### config.mk
export PLATFORM = asap7
export DESIGN_NAME = fetch_controller
export DESIGN_NICKNAME = d
export VERILOG_FILES = /design/src/rtl/fetch_pkg.sv /design/src/rtl/fetch_timeout.sv /design/src/rtl/fetch_controller.sv
export SDC_FILE = /design/constraint.sdc
export NUM_CORES = 1
export LEC_CHECK = 0
export ABC_CLOCK_PERIOD_IN_PS = 605
export BUFFER_PORTS_ARGS = -buffer_cell BUFx2_ASAP7_75t_R
export CAP_MARGIN = 20
export CORE_MARGIN = 3
export CORE_UTILIZATION = 50
export CORNER = BC
export DETAILED_ROUTE_END_ITERATION = 7
export GPL_ROUTABILITY_DRIVEN = 0
export PLACE_DENSITY = 0.8
export SLEW_MARGIN = 10
export SYNTH_ARGS = -nofsm -noshare
export SYNTH_HDL_FRONTEND = slang
export SYNTH_SLANG_ARGS = --single-unit
export TNS_END_PERCENT = 5
### constraint.sdc
# times in ps, capacitances in fF
create_clock -name clk -period 605 [get_ports clk]
set_clock_uncertainty 10 [all_clocks]
set_input_delay 121 -clock clk [delete_from_list [all_inputs] [get_ports clk]]
set_output_delay 121 -clock clk [all_outputs]
set_load 2 [all_outputs]
### src/rtl/fetch_pkg.sv
// Shared types and constants for the instruction fetch/sequencing controller.
package fetch_pkg;

   localparam int PC_W      = 9;
   localparam int INSTR_W   = 32;
   localparam int OPC_MSB   = 31;
   localparam int OPC_LSB   = 26;
   localparam int OPC_W     = OPC_MSB - OPC_LSB + 1;
   localparam int RETIRED_W = 16;

   localparam logic [OPC_W-1:0] HALT_OP_DEFAULT = 6'b111111;
   localparam int unsigned      TIMEOUT_DEFAULT = 15;

   typedef enum logic [2:0] {
      ST_IDLE,
      ST_FETCH,
      ST_ISSUE,
      ST_RESOLVE,
      ST_HALT
   } fetch_state_e;

   function automatic logic [RETIRED_W-1:0] sat_inc(input logic [RETIRED_W-1:0] v);
      return (&v) ? v : v + RETIRED_W'(1);
   endfunction

endpackage

### src/rtl/fetch_timeout.sv
// Loadable down-counter bounding how long a fetch may wait for its acknowledge.
module fetch_timeout #(
   parameter int unsigned TIMEOUT = 15
) (
   input  logic clk,
   input  logic rst_n,
   input  logic clear_i,
   input  logic load_i,
   input  logic en_i,
   output logic expire_o
);

   localparam int unsigned      CNT_W    = (TIMEOUT > 1) ? $clog2(TIMEOUT) : 1;
   localparam logic [CNT_W-1:0] LOAD_VAL = CNT_W'(TIMEOUT - 1);

   logic [CNT_W-1:0] cnt_q, cnt_d;

   // NOTE: default assignment first so every path drives cnt_d and no latch is inferred.
   always_comb begin
      cnt_d = cnt_q;
      if (clear_i) begin
         cnt_d = '0;
      end else if (load_i) begin
         cnt_d = LOAD_VAL;
      end else if (en_i && (cnt_q != '0)) begin
         cnt_d = cnt_q - CNT_W'(1);
      end
   end

   // NOTE: non-blocking assignment so all registers update together from pre-edge values.
   always_ff @(posedge clk or negedge rst_n) begin
      if (!rst_n) begin
         cnt_q <= '0;
      end else begin
         cnt_q <= cnt_d;
      end
   end

   // Loaded with TIMEOUT-1 on entry, so zero is reached on the TIMEOUT-th waiting cycle.
   assign expire_o = (cnt_q == '0);

endmodule

### src/rtl/fetch_controller.sv
// Sequencer: fetches from instruction memory, issues, waits for branch resolution
// and computes the next PC; halts on HALT_OP or on a fetch timeout.
module fetch_controller
   import fetch_pkg::*;
#(
   parameter logic [OPC_W-1:0] HALT_OP = HALT_OP_DEFAULT,
   parameter int unsigned      TIMEOUT = TIMEOUT_DEFAULT
) (
   input  logic                 clk,
   input  logic                 rst_n,
   input  logic                 start,
   output logic                 imem_req,
   output logic [PC_W-1:0]      imem_addr,
   input  logic                 imem_ack,
   input  logic [INSTR_W-1:0]   imem_rdata,
   output logic [INSTR_W-1:0]   instr,
   output logic                 instr_valid,
   input  logic                 br_valid,
   input  logic                 br_taken,
   input  logic [PC_W-1:0]      br_target,
   input  logic                 ex_busy,
   output logic [PC_W-1:0]      pc,
   output logic                 halted,
   output logic                 fault,
   output logic [RETIRED_W-1:0] retired
);

   fetch_state_e           state_q, state_d;
   logic [PC_W-1:0]        pc_q, pc_d;
   logic [INSTR_W-1:0]     instr_q, instr_d;
   logic                   fault_q, fault_d;
   logic [RETIRED_W-1:0]   retired_q, retired_d;
   logic                   expire;
   logic                   is_halt_op;

   assign is_halt_op = (instr_q[OPC_MSB:OPC_LSB] == HALT_OP);

   fetch_timeout #(
      .TIMEOUT (TIMEOUT)
   ) u_timeout (
      .clk      (clk),
      .rst_n    (rst_n),
      .clear_i  (state_d != ST_FETCH),
      .load_i   ((state_d == ST_FETCH) && (state_q != ST_FETCH)),
      .en_i     ((state_q == ST_FETCH) && !imem_ack),
      .expire_o (expire)
   );

   always_ff @(posedge clk or negedge rst_n) begin
      if (!rst_n) begin
         state_q <= ST_IDLE;
      end else begin
         state_q <= state_d;
      end
   end

   // An acknowledge in the last allowed cycle takes priority over the timeout.
   always_comb begin
      state_d = state_q;
      unique case (state_q)
         ST_IDLE, ST_HALT: if (start) state_d = ST_FETCH;
         ST_FETCH: begin
            if (imem_ack)    state_d = ST_ISSUE;
            else if (expire) state_d = ST_HALT;
         end
         ST_ISSUE:   state_d = is_halt_op ? ST_HALT : ST_RESOLVE;
         ST_RESOLVE: if (!ex_busy) state_d = ST_FETCH;
         default:    state_d = ST_IDLE;
      endcase
   end

   always_comb begin
      imem_req    = (state_q == ST_FETCH);
      instr_valid = (state_q == ST_ISSUE);
      halted      = (state_q == ST_HALT);
   end

   always_comb begin
      pc_d      = pc_q;
      instr_d   = instr_q;
      fault_d   = fault_q;
      retired_d = retired_q;
      unique case (state_q)
         ST_IDLE, ST_HALT: begin
            if (start) begin
               pc_d      = '0;
               fault_d   = 1'b0;
               retired_d = '0;
            end
         end
         ST_FETCH: begin
            if (imem_ack)    instr_d = imem_rdata;
            else if (expire) fault_d = 1'b1;
         end
         ST_ISSUE: begin
            if (!is_halt_op) retired_d = sat_inc(retired_q);
         end
         ST_RESOLVE: begin
            // Branch inputs only matter on the cycle the datapath releases the stall.
            if (!ex_busy) begin
               pc_d = (br_valid && br_taken) ? br_target : pc_q + PC_W'(1);
            end
         end
         default: ;
      endcase
   end

   always_ff @(posedge clk or negedge rst_n) begin
      if (!rst_n) begin
         pc_q      <= '0;
         instr_q   <= '0;
         fault_q   <= 1'b0;
         retired_q <= '0;
      end else begin
         pc_q      <= pc_d;
         instr_q   <= instr_d;
         fault_q   <= fault_d;
         retired_q <= retired_d;
      end
   end

   assign imem_addr = pc_q;
   assign pc        = pc_q;
   assign instr     = instr_q;
   assign fault     = fault_q;
   assign retired   = retired_q;

endmodule
======== After elaboration in Yosys (flattened, before gate mapping) ========
Cells that the tools add are included.
cells by class
  add/sub/neg operators ................... 3
  eq/ne operators ......................... 14
  muxes and demuxes ....................... 21
  reductions and logical operators ........ 18
operator list
  kind                     count
  $mux W16                 3
  $pmux W16 S2             1
  $mux W9                  3
  $pmux W9 S2              1
  $add A16 B1 Y16 const B  1
  $reduce_and A16 Y1       1
  $mux W3                  5
  $mux W4                  3
  $pmux W3 S4              1
  $ne A2 B2 Y1 const B     5
  $add A9 B1 Y9 const B    1
  $reduce_and A4 Y1        2
  $eq A3 B1 Y1 const B     2
  $eq A3 B2 Y1 const B     2
  $eq A6 B6 Y1 const B     1
  $ne A3 B1 Y1 const B     2
  $reduce_bool A2 Y1       3
  $logic_and A1 B1 Y1      4
  $logic_not A4 Y1         1
  $reduce_bool A4 Y1       1
  $sub A4 B1 Y4 const B    1
  $eq A3 B3 Y1 const B     1
  $logic_not A3 Y1         1
  $mux W1                  3
  7 further kinds          7
storage, ports and cells
  bits in registers ....................... 65
  input bits .............................. 48
  output and inout bits ................... 70
  logic and storage cells ................. 62

======== Longest topological paths before layout ========
Gate-level depths: netlist of the first run.
  depth after elaboration ................. 8
  gate-level depth with buffers ........... 7
  depth with buffers taken out ............ 5

======== Cells and area by module ========
From an unflattened synthesis of the first run, not the netlist that was laid out.
unflattened totals
  cells, all modules ...................... 367
  area, all modules ....................... 50.272 um2
modules (own cells, without submodules)
  module            instances  cells an instance  area an instance (um2)  sequential area each (um2)
  fetch_controller  1          343                46.831                  23.124
  fetch_timeout     1          24                 3.441                   1.516

======== Worst setup path before layout of the first run ========
Ideal clock, no wire load.
  path type ............................... input-to-reg
  from .................................... in imem_ack
  to ...................................... reg instr_q[26], in the netlist instr[26]
  setup time .............................. 14.7 ps
  arrival ................................. 231.8 ps
  required time ........................... 580.3 ps
  path slack .............................. 348.5 ps
  stages on the path ...................... 6
  buffers on the path ..................... 2
  cell sequence ........................... INVx1 OR4x1 BUFx2 BUFx2 NAND2x1 OA21x2
between the ends
  word-level cells in the longest chain between the ends .. 1
RTL lines
  item                         line                     RTL
  start, declared              fetch_controller.sv:14   input logic imem_ack,
  $reduce_and A2 Y1 (no line)  n/a
  end signal, assigned         fetch_controller.sv:116  instr_q <= instr_d;
  end, declared                fetch_controller.sv:30   logic [INSTR_W-1:0] instr_q, instr_d;
Every way passes these cells.
A chain may end at the register's enable or synchronous reset.

======== Final worst setup path of the first run ========
  from .................................... reg state_q[1]
  to ...................................... out imem_req
between the ends
  word-level cells in the longest chain between the ends .. 1
RTL lines
  item                    line                    RTL
  start, declared         fetch_controller.sv:28  fetch_state_e state_q, state_d;
  start signal, assigned  fetch_controller.sv:53  state_q <= state_d;
  $eq A3 B1 Y1            fetch_controller.sv:73  imem_req = (state_q == ST_FETCH);
  end, declared           fetch_controller.sv:12  output logic imem_req,
Every way passes these cells.

==> summary.txt, run 1 <==
Flow run
  – Max Cap Viol: 0

GRT
  – Total gr overflow: 0
  – Largest net degree at the start of global routing: 66
  – Tot GR Track Use: 5.85%
  – Vias in the first global route: around 3800
  – Global-route wire length before repair: 2000 microns

STA
  – Max_slew headroom: 26.2%
  – Fmax achieved: roughly 3000 MHz
  – Total negative setup slack: 0 ps
  – Worst-margin pin slew: 236 ps
  – Tcrit/Tclk final: between 50% and 60%
  – Final setup violation count: 0
  – Minimum clock period: 332 ps
  – PnR worst setup slack: between 200 and 300 ps
  – RSZ-0062 raised after global routing: no
  – Fin. Hold Viols: 0
  – Max-slew violations: 0

Synth
  – Yosys reg bits: 65
  – Syn Inst Count: 378
  – Cell taking the most area after synthesis: DFFASRHQNx1
  – Yosys warns: 1
  – Sequential-to-total area share from yosys stat: approximately 46%
  – Synthesized cell area: 53.8 sq um
  – Yosys top cell area share: between 40% and 50%
  – Top post-synthesis cells by area: DFFASRHQNx1, OA21x2, NAND2x1
  – Distinct cells, synth: 35
  – Mean Syn Cell Area: roughly 0.14 sq um

Die
  – Die area: between 200 and 300 sq um
  – Core area: 103 sq um
  – Std cell rows: 37
  – IO Pins: 118
  – Die width: roughly 16 microns
  – Die Y: 16.4 microns
  – Starting Density: 52.2%

Clocking
  – TritonCTS clock tree: built
  – Maximum buffer depth of the clock tree: 2
  – Clk sink count: 65
  – Clock latency on the worst-skew pair: 45 ps
  – Htree depth: 3
  – Postcts setup bufs: 0
  – Number of CTS-inserted buffers: 9
  – Resized cells post-CTS: 0
  – Clock Tree Root: BUFx2
  – Worst-path clk slew: 23 ps
  – Hold_buf cts: 0

Worst setup path
  – CP cell instances: INVx1 -> OR3x1 -> INVx1 -> BUFx2
  – Crit-path most repeated cell: INVx1
  – FF-to-FF path depth: 4
  – CP arrival: between 200 and 250 ps
  – Worst reg2reg path startpoint: state_q[1]$_DFF_PN0_
  – Max stage delay on crit path: 68 ps
  – Req. time, crit path: 474 ps
  – Reg-to-Reg End: instr[22]$_DFFE_PN0P_
  – Reg2reg setup slack: roughly 320 ps
  – Worst Setup EP: imem_req
  – Crit. Startpoint: state_q[1]$_DFF_PN0_
  – Slowest CP cell: DFFASRHQNx1
  – Critical path startpoint category: flop
  – Setup crit end kind: output pin
  – Crit Path Class: reg -> out
  – Crit-path max FO: 9

Layout
  – Commonest cells after routing, fill and taps aside: BUFx2, INVx1, DFFASRHQNx1, TIEHIx1
  – Commonest non-fill, non-tap cell in the layout: BUFx2
  – ANT cells: 0
  – Share of cells above drive strength 1: about two fifths
  – FILL cells: 574
  – Util after Layout: between 60% and 70%
  – Final Non-Filler Cells: 621
  – Design area: 66.6 sq um
  – Area grow syn2layout: 23.8%
  – Nets@finish: about 590

Placement
  – Placed Area: approximately 65 sq um
  – Placed cell count: 606
  – Pre-CTS setup slack: between 200 and 300 ps
  – Post-DP HPWL: between 1000 and 1500 microns
  – PortBufs: 117

Pwr
  – Leak: 32.2 nW
  – PD cells: 11500 mW/mm^2
  – Maximum vdd drop: 3700 uV

Worst hold path
  – Hold Path Class: reg -> reg

Route
  – Residual DRC: 0
  – Routed M3 length: 554 microns
  – DRT iter0 DRCs: 154
  – Vias: roughly 4000
  – Vias per cell: 6.62
  – Per-cell routed wire length: roughly 2.1 microns
  – Antenna-violating nets left: 0
  – DR top layer: M5
  – DR WL M4: 282 microns
  – DRT Pass-1 Iters: 4
  – Routed length on M2: 422 microns
  – Total Routed Length: approximately 1300 microns

Status
  – Status: completed
## report_power, final
group	switching (mW)	leakage, nW	internal [mW]	total [mW]
Combinational	0.188	23.6	0.189	0.377
Sequential	0.0554	7.34	0.221	0.276
Clock	0.0554	1.24	0.0596	0.115
## cells in the mapped netlist (all sizes together)
cell,n
OR3,12
NOR2,9
NOR3,4
AOI221,1
AND4,4
OR5,8
OR2,7
NAND2,38
AND3,12
AND2,13
AO22,1
AO221,2
DFFASRHQN,65
OAI21,1
AND5,5
NAND3,3
OA211,8
INV,68
OR4,6
BUF,27
OA31,2
XNOR2,4
AO32,12
OA21,37
AO21,15
AO31,11
TIEHI,1
OAI22,2
## critical path, delay by kind of cell, from the launching register on
family / cells / cell delay, ps
AND/OR/NAND/NOR: 1 / 30
flip-flops: 1 / 68
buffers and inverters: 3 / 56
## cell families (layout without fill, tap and decap cells)
group | Yosys count | count (layout) | synth area share (%)
simple gates | 121 | 121 | 21.8
buf+inv | 95 | 200 | 9.81
compound gates | 92 | 92 | 21.3
flops | 65 | 65 | 45.8
xor+xnor | 4 | 4 | 1.19
other cells | 1 | 65 | 0.0813
## area by class of cell
cell class / count / area, sq um / share of cell area, %
clock buffers: 14 / 1.55 / 2.32
clock inverters: 1 / 0.0729 / 0.109
inverters: 68 / 2.97 / 4.46
multi-input cells: 217 / 23.9 / 35.8
flip-flops and latches: 65 / 24.6 / 37.0
well taps: 74 / 2.16 / 3.24
tie cells: 65 / 2.84 / 4.27
repair buffers: 117 / 8.53 / 12.8
## routing by layer
layer | global-route usage (%) | up-vias
M3 | 10.0 | 304
M1 | - | 1541
M7 | 0 | -
M5 | 2.26 | 0
M6 | 0 | 0
M4 | 5.99 | 56
M2 | 10.9 | 2209
## stage by stage
stage                     hold slack (ps)  total power [mW]
after detailed placement             38.3             0.661
after floorplan                      36.9             0.566
after CTS                            39.0             0.774
after global routing                 40.5             0.801
final                                38.8             0.769
after global placement               38.5             0.654
## worst min-delay path by stage
stage	start	slack [ps]	depth (start not counted)	to
6_report	instr[22]$_DFFE_PN0P_	39	2	instr[22]$_DFFE_PN0P_
3_3_place_gp	instr[17]$_DFFE_PN0P_	38	2	instr[17]$_DFFE_PN0P_
3_5_place_dp	instr[13]$_DFFE_PN0P_	38	2	instr[13]$_DFFE_PN0P_
5_1_grt	instr[10]$_DFFE_PN0P_	40	2	instr[10]$_DFFE_PN0P_
4_1_cts	instr[22]$_DFFE_PN0P_	39	2	instr[22]$_DFFE_PN0P_
2_1_floorplan	instr[0]$_DFFE_PN0P_	37	2	instr[0]$_DFFE_PN0P_
## sequential cells by signal, summed over array words and instances, names as in the netlist
signal	flops
retired	16
u_timeout.cnt_q	4
imem_addr	9
instr	32
state_q	3
fault	1
(Power assumes the default switching activity.)
==> run 2, diff against run 1 <==
--- a/config.mk
+++ b/config.mk
@@ -5,15 +5,15 @@
 export SDC_FILE = /design/constraint.sdc
 export NUM_CORES = 1
 export LEC_CHECK = 0
-export ABC_CLOCK_PERIOD_IN_PS = 605
+export ABC_CLOCK_PERIOD_IN_PS = 270
 export BUFFER_PORTS_ARGS = -buffer_cell BUFx2_ASAP7_75t_R
 export CAP_MARGIN = 20
 export CORE_MARGIN = 3
-export CORE_UTILIZATION = 50
+export CORE_UTILIZATION = 48
 export CORNER = BC
 export DETAILED_ROUTE_END_ITERATION = 7
 export GPL_ROUTABILITY_DRIVEN = 0
-export PLACE_DENSITY = 0.8
+export PLACE_DENSITY = 0.81
 export SLEW_MARGIN = 10
 export SYNTH_ARGS = -nofsm -noshare
 export SYNTH_HDL_FRONTEND = slang
==> constraint.sdc (replaced) <==
# times in ps, capacitances in fF
create_clock -name clk -period 270 [get_ports clk]
set_clock_uncertainty 10 [all_clocks]
set_input_delay 54 -clock clk [delete_from_list [all_inputs] [get_ports clk]]
set_output_delay 54 -clock clk [all_outputs]
set_load 2 [all_outputs]
==> run 2 against run 1 <==
Net effect: core utilization fell by 1.9 points; via count fell by 0.15%; first-iteration DRC count fell by 15%; clock-buffer cell count rose by 2; critical path depth did not move.
==> summary.txt, run 2 (synthesis gave the netlist of run 1 again) <==
GRT
  – Largest net degree at the start of global routing: 66 (unchanged)
  – Vias in the first global route: 3918 (+2.7%)
  – Tot GR Track Use: 5.83% (-0.017 points)
  – Global-route wire length before repair: 2080 microns (+3.7%)
  – Total gr overflow: 0 (unchanged)

Worst hold path
  – Hold Path Class: in -> reg

STA
  – Minimum clock period: 259 ps
  – Max_slew headroom: 68.9% (+43 points)
  – Tcrit/Tclk final: 96.1%
  – Final setup violation count: 0 (unchanged)
  – RSZ-0062 raised after global routing: no
  – Worst-margin pin slew: 99.7 ps (-136 ps)
  – Max-slew violations: 0 (unchanged)
  – Fin. Hold Viols: 0 (unchanged)
  – Total negative setup slack: 0 ps (unchanged)
  – Fmax achieved: 3850 MHz

Layout
  – Area grow syn2layout: 26.0%
  – Util after Layout: 62.7% (-1.9 points)
  – ANT cells: 0 (unchanged)
  – Commonest non-fill, non-tap cell in the layout: BUFx2
  – Share of cells above drive strength 1: 41.2% (+0.97 points)
  – Nets@finish: 599 (+1.4%)
  – Commonest cells after routing, fill and taps aside: BUFx2, INVx1, DFFASRHQNx1, TIEHIx1
  – Largest register FFs: 32 (unchanged)
  – FILL cells: 571 (-0.52%)

Pwr
  – PD cells: 26000 mW/mm^2 (+130%)
  – Leak: 33.6 nW (+4.2%)
  – Maximum vdd drop: 8900 uV (+140%)

Clocking
  – Postcts setup bufs: 0 (unchanged)
  – Htree depth: 3 (unchanged)
  – Worst-path clk slew: 24 ps (about the same)
  – Hold_buf cts: 0 (unchanged)
  – Clk sink count: 65 (unchanged)
  – Clock latency on the worst-skew pair: 45 ps (about the same)
  – Number of CTS-inserted buffers: 9 (unchanged)
  – Maximum buffer depth of the clock tree: 2 (unchanged)
  – TritonCTS clock tree: built
  – Resized cells post-CTS: 0 (unchanged)
  – Clock Tree Root: BUFx2

Die
  – Std cell rows: 38 (+2.7%)
  – Die area: 275 sq um (+2.6%)
  – Core area: 108 sq um (+4.9%)
  – Starting Density: 49.8% (-2.4 points)
  – Die Y: 16.6 microns (+1.3%)
  – IO Pins: 118 (unchanged)
  – Die width: 16.6 microns (+1.3%)

Worst setup path
  – Critical path startpoint category: flop
  – CP Buf/Inv Count: 3 (unchanged)
  – Slowest CP cell: DFFASRHQNx1
  – CP cell instances: INVx1 -> OR3x1 -> INVx1 -> BUFx2
  – Crit Path Class: reg -> out
  – Setup crit end kind: output pin
  – Crit-path max FO: 10 (+1)
  – Max stage delay on crit path: 69 ps (about the same)
  – Largest delay contributor family on the critical path: flip-flops
  – CP arrival: 195 ps (-6 ps)
  – Req. time, crit path: 206 ps (-268 ps)
  – Crit-path most repeated cell: INVx1

Route
  – Residual DRC: 0 (unchanged)
  – Vias: 4104 (-0.15%)
  – Per-cell routed wire length: 2.14 microns (+0.18%)
  – Total Routed Length: 1360 microns (+2.0%)
  – Vias per cell: 6.49 (-1.9%)
  – Antenna-violating nets left: 0 (unchanged)
  – DRT iter0 DRCs: 131 (-15%)
  – DRT Pass-1 Iters: 4 (unchanged)

Placement
  – PortBufs: 117 (unchanged)
  – Post-DP HPWL: 1100 microns (+3.8%)

Flow run
  – Max Cap Viol: 0 (unchanged)

Status
  – Status: completed
==> run 2: changes by cell type in the layout (fill, tap and decap cells not counted) <==
cell    before  now
BUFx3        0    6
BUFx6f       0    2
BUFx8        2    4
INVx3        1    0
==> run 2: per-layer routing <==
layer	routed length (microns)	part of all wire, %	GRT usage, %
M4	302	22	6.25
M6	0	0	0
M7	0	0	0
M3	550	41	9.58
M2	437	32	11.1
M5	65	4.8	2.17
==> run 2: layout make-up <==
cell class                      count  area (sq um)  share of cell area (%)
Timing Repair Buffer              125          9.35                    13.8
Multi-Input combinational cell    217          23.9                    35.2
Tap cell                           76          2.22                    3.27
Sequential cell                    65          24.6                    36.4
Clock buffer                       16          1.90                    2.80
Inverter                           68          2.97                    4.39
Tie cell                           65          2.84                    4.20
==> run 2: path summary, 6_finish.rpt <==
path / startpoint / endpoint / slack (ps) / cells past startpoint
worst min-delay path: imem_rdata[17] / instr[17]$_DFFE_PN0P_ / 10 / 2
worst min register to register: instr[20]$_DFFE_PN0P_ / instr[20]$_DFFE_PN0P_ / 39 / 2
min in group asynchronous: rst_n / fault$_DFFE_PN0P_ / 11 / 2
worst max-delay path: state_q[0]$_DFF_PN0_ / instr_valid / 11 / 4
max in group asynchronous: rst_n / instr[30]$_DFFE_PN0P_ / 205 / 2
worst max register to register: state_q[0]$_DFF_PN0_ / retired[8]$_DFFE_PN0P_ / 32 / 4
==> run 2: through the flow <==
stage               setup WS, ps  cells  power (mW)  hold WS, ps  area, sq um
finish                      10.5    632        1.76         10.4         67.8
global route                1.19    632        1.83         4.46         67.8
CTS                         10.4    632        1.77         8.38         67.8
detailed placement          37.3    616        1.49         37.9         65.9
global placement            41.8    616        1.48         37.9         65.9
floorplan                   42.1    442        1.27         27.1         56.6
==> run 2: report_power, final <==
| group | switching (mW) | leakage [nW] | total [mW] | internal (mW) |
|---|---|---|---|---|
| clock | 0.125 | 1.50 | 0.289 | 0.165 |
| combinational | 0.431 | 24.7 | 0.860 | 0.429 |
| sequential | 0.119 | 7.34 | 0.614 | 0.495 |
==> run 3, diff against run 2 <==
--- a/config.mk
+++ b/config.mk
@@ -14,6 +14,7 @@
 export DETAILED_ROUTE_END_ITERATION = 7
 export GPL_ROUTABILITY_DRIVEN = 0
 export PLACE_DENSITY = 0.81
+export REMOVE_ABC_BUFFERS = 1
 export SLEW_MARGIN = 10
 export SYNTH_ARGS = -nofsm -noshare
 export SYNTH_HDL_FRONTEND = slang
==> run 3 against run 2 <==
Net effect: worst setup slack improved by 6.9 ps; sequential share of layout area down 0.078 points; non-clock buffer count is 4 higher; wire length fell by 0.15%; clock power down 8.3%; sequential cell count unchanged; die area stayed put; via count grew 0.68%; fmax up 2.7%; design area is 0.22% higher; combinational power is 2% higher; clock-buffer cell count shrank 3; critical path type unchanged; largest power group unchanged; highest routed layer unchanged.
==> summary.txt, run 3 (synthesis gave the netlist of run 1 again) <==
Status
  – Status: completed

GRT
  – Vias in the first global route: 3818 (-2.6%)
  – Total gr overflow: 0 (unchanged)
  – Tot GR Track Use: 5.82% (-0.012 points)
  – Largest net degree at the start of global routing: 62 (-6.1%)
  – Global-route wire length before repair: 2060 microns (-0.72%)

Layout
  – Largest register FFs: 32 (unchanged)
  – FILL cells: 565 (-1.1%)
  – Commonest cells after routing, fill and taps aside: BUFx2, INVx1, DFFASRHQNx1, TIEHIx1
  – Multi-input gate area: 23.9 sq um (unchanged)
  – Nets@finish: 603 (+0.67%)
  – ANT cells: 0 (unchanged)
  – Area grow syn2layout: 26.2%
  – Share of cells above drive strength 1: 41.6% (+0.42 points)
  – Sequential cell area: 24.6 sq um (unchanged)
  – Commonest non-fill, non-tap cell in the layout: BUFx2

Worst hold path
  – Hold Path Class: in -> reg

Die
  – Die width: 16.6 microns (unchanged)
  – Die area: 275 sq um (unchanged)
  – IO Pins: 118 (unchanged)
  – Die Y: 16.6 microns (unchanged)
  – Starting Density: 49.8% (unchanged)
  – Core area: 108 sq um (unchanged)
  – Std cell rows: 38 (unchanged)

Route
  – Residual DRC: 0 (unchanged)
  – Vias: 4132 (+0.68%)
  – DRT Pass-1 Iters: 4 (unchanged)
  – Per-cell routed wire length: 2.13 microns (-0.78%)
  – Total Routed Length: 1350 microns (-0.15%)
  – DRT iter0 DRCs: 143 (+9.2%)
  – Antenna-violating nets left: 0 (unchanged)
  – Vias per cell: 6.50 (about the same)

STA
  – Final setup violation count: 0 (unchanged)
  – Max-slew violations: 0 (unchanged)
  – Fmax achieved: 3960 MHz (+2.7%)
  – Worst-margin pin slew: 98.1 ps (-1.62 ps)
  – Hold WS: 9.29 ps (-1.10 ps)
  – Minimum clock period: 253 ps (-6.87 ps)
  – RSZ-0062 raised after global routing: no
  – Max_slew headroom: 69.4% (+0.51 points)
  – Tcrit/Tclk final: 93.6% (-2.5 points)
  – Fin. Hold Viols: 0 (unchanged)
  – Total negative setup slack: 0 ps (unchanged)

Pwr
  – Maximum vdd drop: 7190 uV (-19%)
  – Design Power: 1.75 mW (-0.48%)
  – PD cells: 25800 mW/mm^2 (-0.69%)
  – Leak: 33.6 nW (about the same)

Clocking
  – Worst-path clk slew: 25 ps (about the same)
  – Clock latency on the worst-skew pair: 46 ps (about the same)
  – Clock Tree Root: BUFx2
  – Clk sink count: 65 (unchanged)
  – TritonCTS clock tree: built
  – Resized cells post-CTS: 0 (unchanged)
  – Htree depth: 3 (unchanged)
  – Maximum buffer depth of the clock tree: 2 (unchanged)
  – Number of CTS-inserted buffers: 9 (unchanged)

Worst setup path
  – Slowest CP cell: DFFASRHQNx1
  – CP cell instances: BUFx3 -> OR3x1 -> INVx1 -> BUFx2
  – Crit Path Class: reg -> out
  – Setup crit end kind: output pin
  – Req. time, crit path: 206 ps (about the same)
  – Critical path startpoint category: flop
  – CP arrival: 189 ps (-7 ps)
  – Crit-path max FO: 7 (-3)
  – Largest delay contributor family on the critical path: flip-flops
  – CP Buf/Inv Count: 3 (unchanged)
  – Max stage delay on crit path: 60 ps (-9 ps)

Placement
  – PortBufs: 117 (unchanged)
  – Post-DP HPWL: 1100 microns (+0.57%)

Flow run
  – Max Cap Viol: 0 (unchanged)
## run 3: worst paths after layout
check / start / to / slack (ps) / cells after the start
max reg2reg: state_q[2]$_DFF_PN0_ / instr[15]$_DFFE_PN0P_ / 37 / 5
min reg2reg: instr[4]$_DFFE_PN0P_ / instr[4]$_DFFE_PN0P_ / 39 / 2
min in group asynchronous: rst_n / retired[10]$_DFFE_PN0P_ / 12 / 2
max in group asynchronous: rst_n / instr[12]$_DFFE_PN0P_ / 178 / 3
max: state_q[0]$_DFF_PN0_ / imem_req / 17 / 4
min: imem_rdata[25] / instr[25]$_DFFE_PN0P_ / 9 / 2
## run 3: layout make-up
cell class | count | area share, %
clock inverters | 3 | 0.343
clock buffers | 13 | 2.17
repair buffers | 129 | 14.3
tie cells | 65 | 4.19
inverters | 68 | 4.38
multi-input cells | 217 | 35.1
well taps | 76 | 3.26
flip-flops and latches | 65 | 36.3
## run 3: worst register-to-register path, stage by stage, from the launching register on
cell and delay [ps]:
DFFASRHQNx1 52, INVx1 25, OR4x2 43, BUFx6f 28, NAND2x1 44, OA21x2 18
## run 3: metrics by stage
stage / cell area, sq um / utilization, % / cells / setup slack (ps)
detailed placement: 65.9 / 61.0 / 616 / 42.0
CTS: 67.6 / 62.6 / 632 / 8.24
finish: 67.9 / 62.9 / 636 / 17.4
global route: 67.9 / 62.9 / 636 / 8.47
floorplan: 54.3 / - / 415 / -47.8
global placement: 65.9 / 61.0 / 616 / 45.4
## run 3: repair_timing
action	CTS	global route
hold buffers	0	1
setup endpoints to repair	0	1
endpoints found under the hold margin	0	3
setup buffers	0	3
## run 3: power by group
group	total [mW]	leakage, nW	internal, mW	switching, mW
sequential	0.609	7.34	0.494	0.115
clock	0.265	1.32	0.133	0.132
combinational	0.879	24.9	0.440	0.439
## run 3: layer usage
| layer | track usage (%) | vias up | routed length, microns |
|---|---|---|---|
| M3 | 9.42 | 324 | 544 |
| M4 | 6.06 | 66 | 284 |
| M6 | 0 | 0 | 0 |
| M2 | 10.7 | 2176 | 424 |
| M7 | 0 | - | 0 |
| M1 | - | 1566 | - |
| M5 | 2.96 | 0 | 100 |
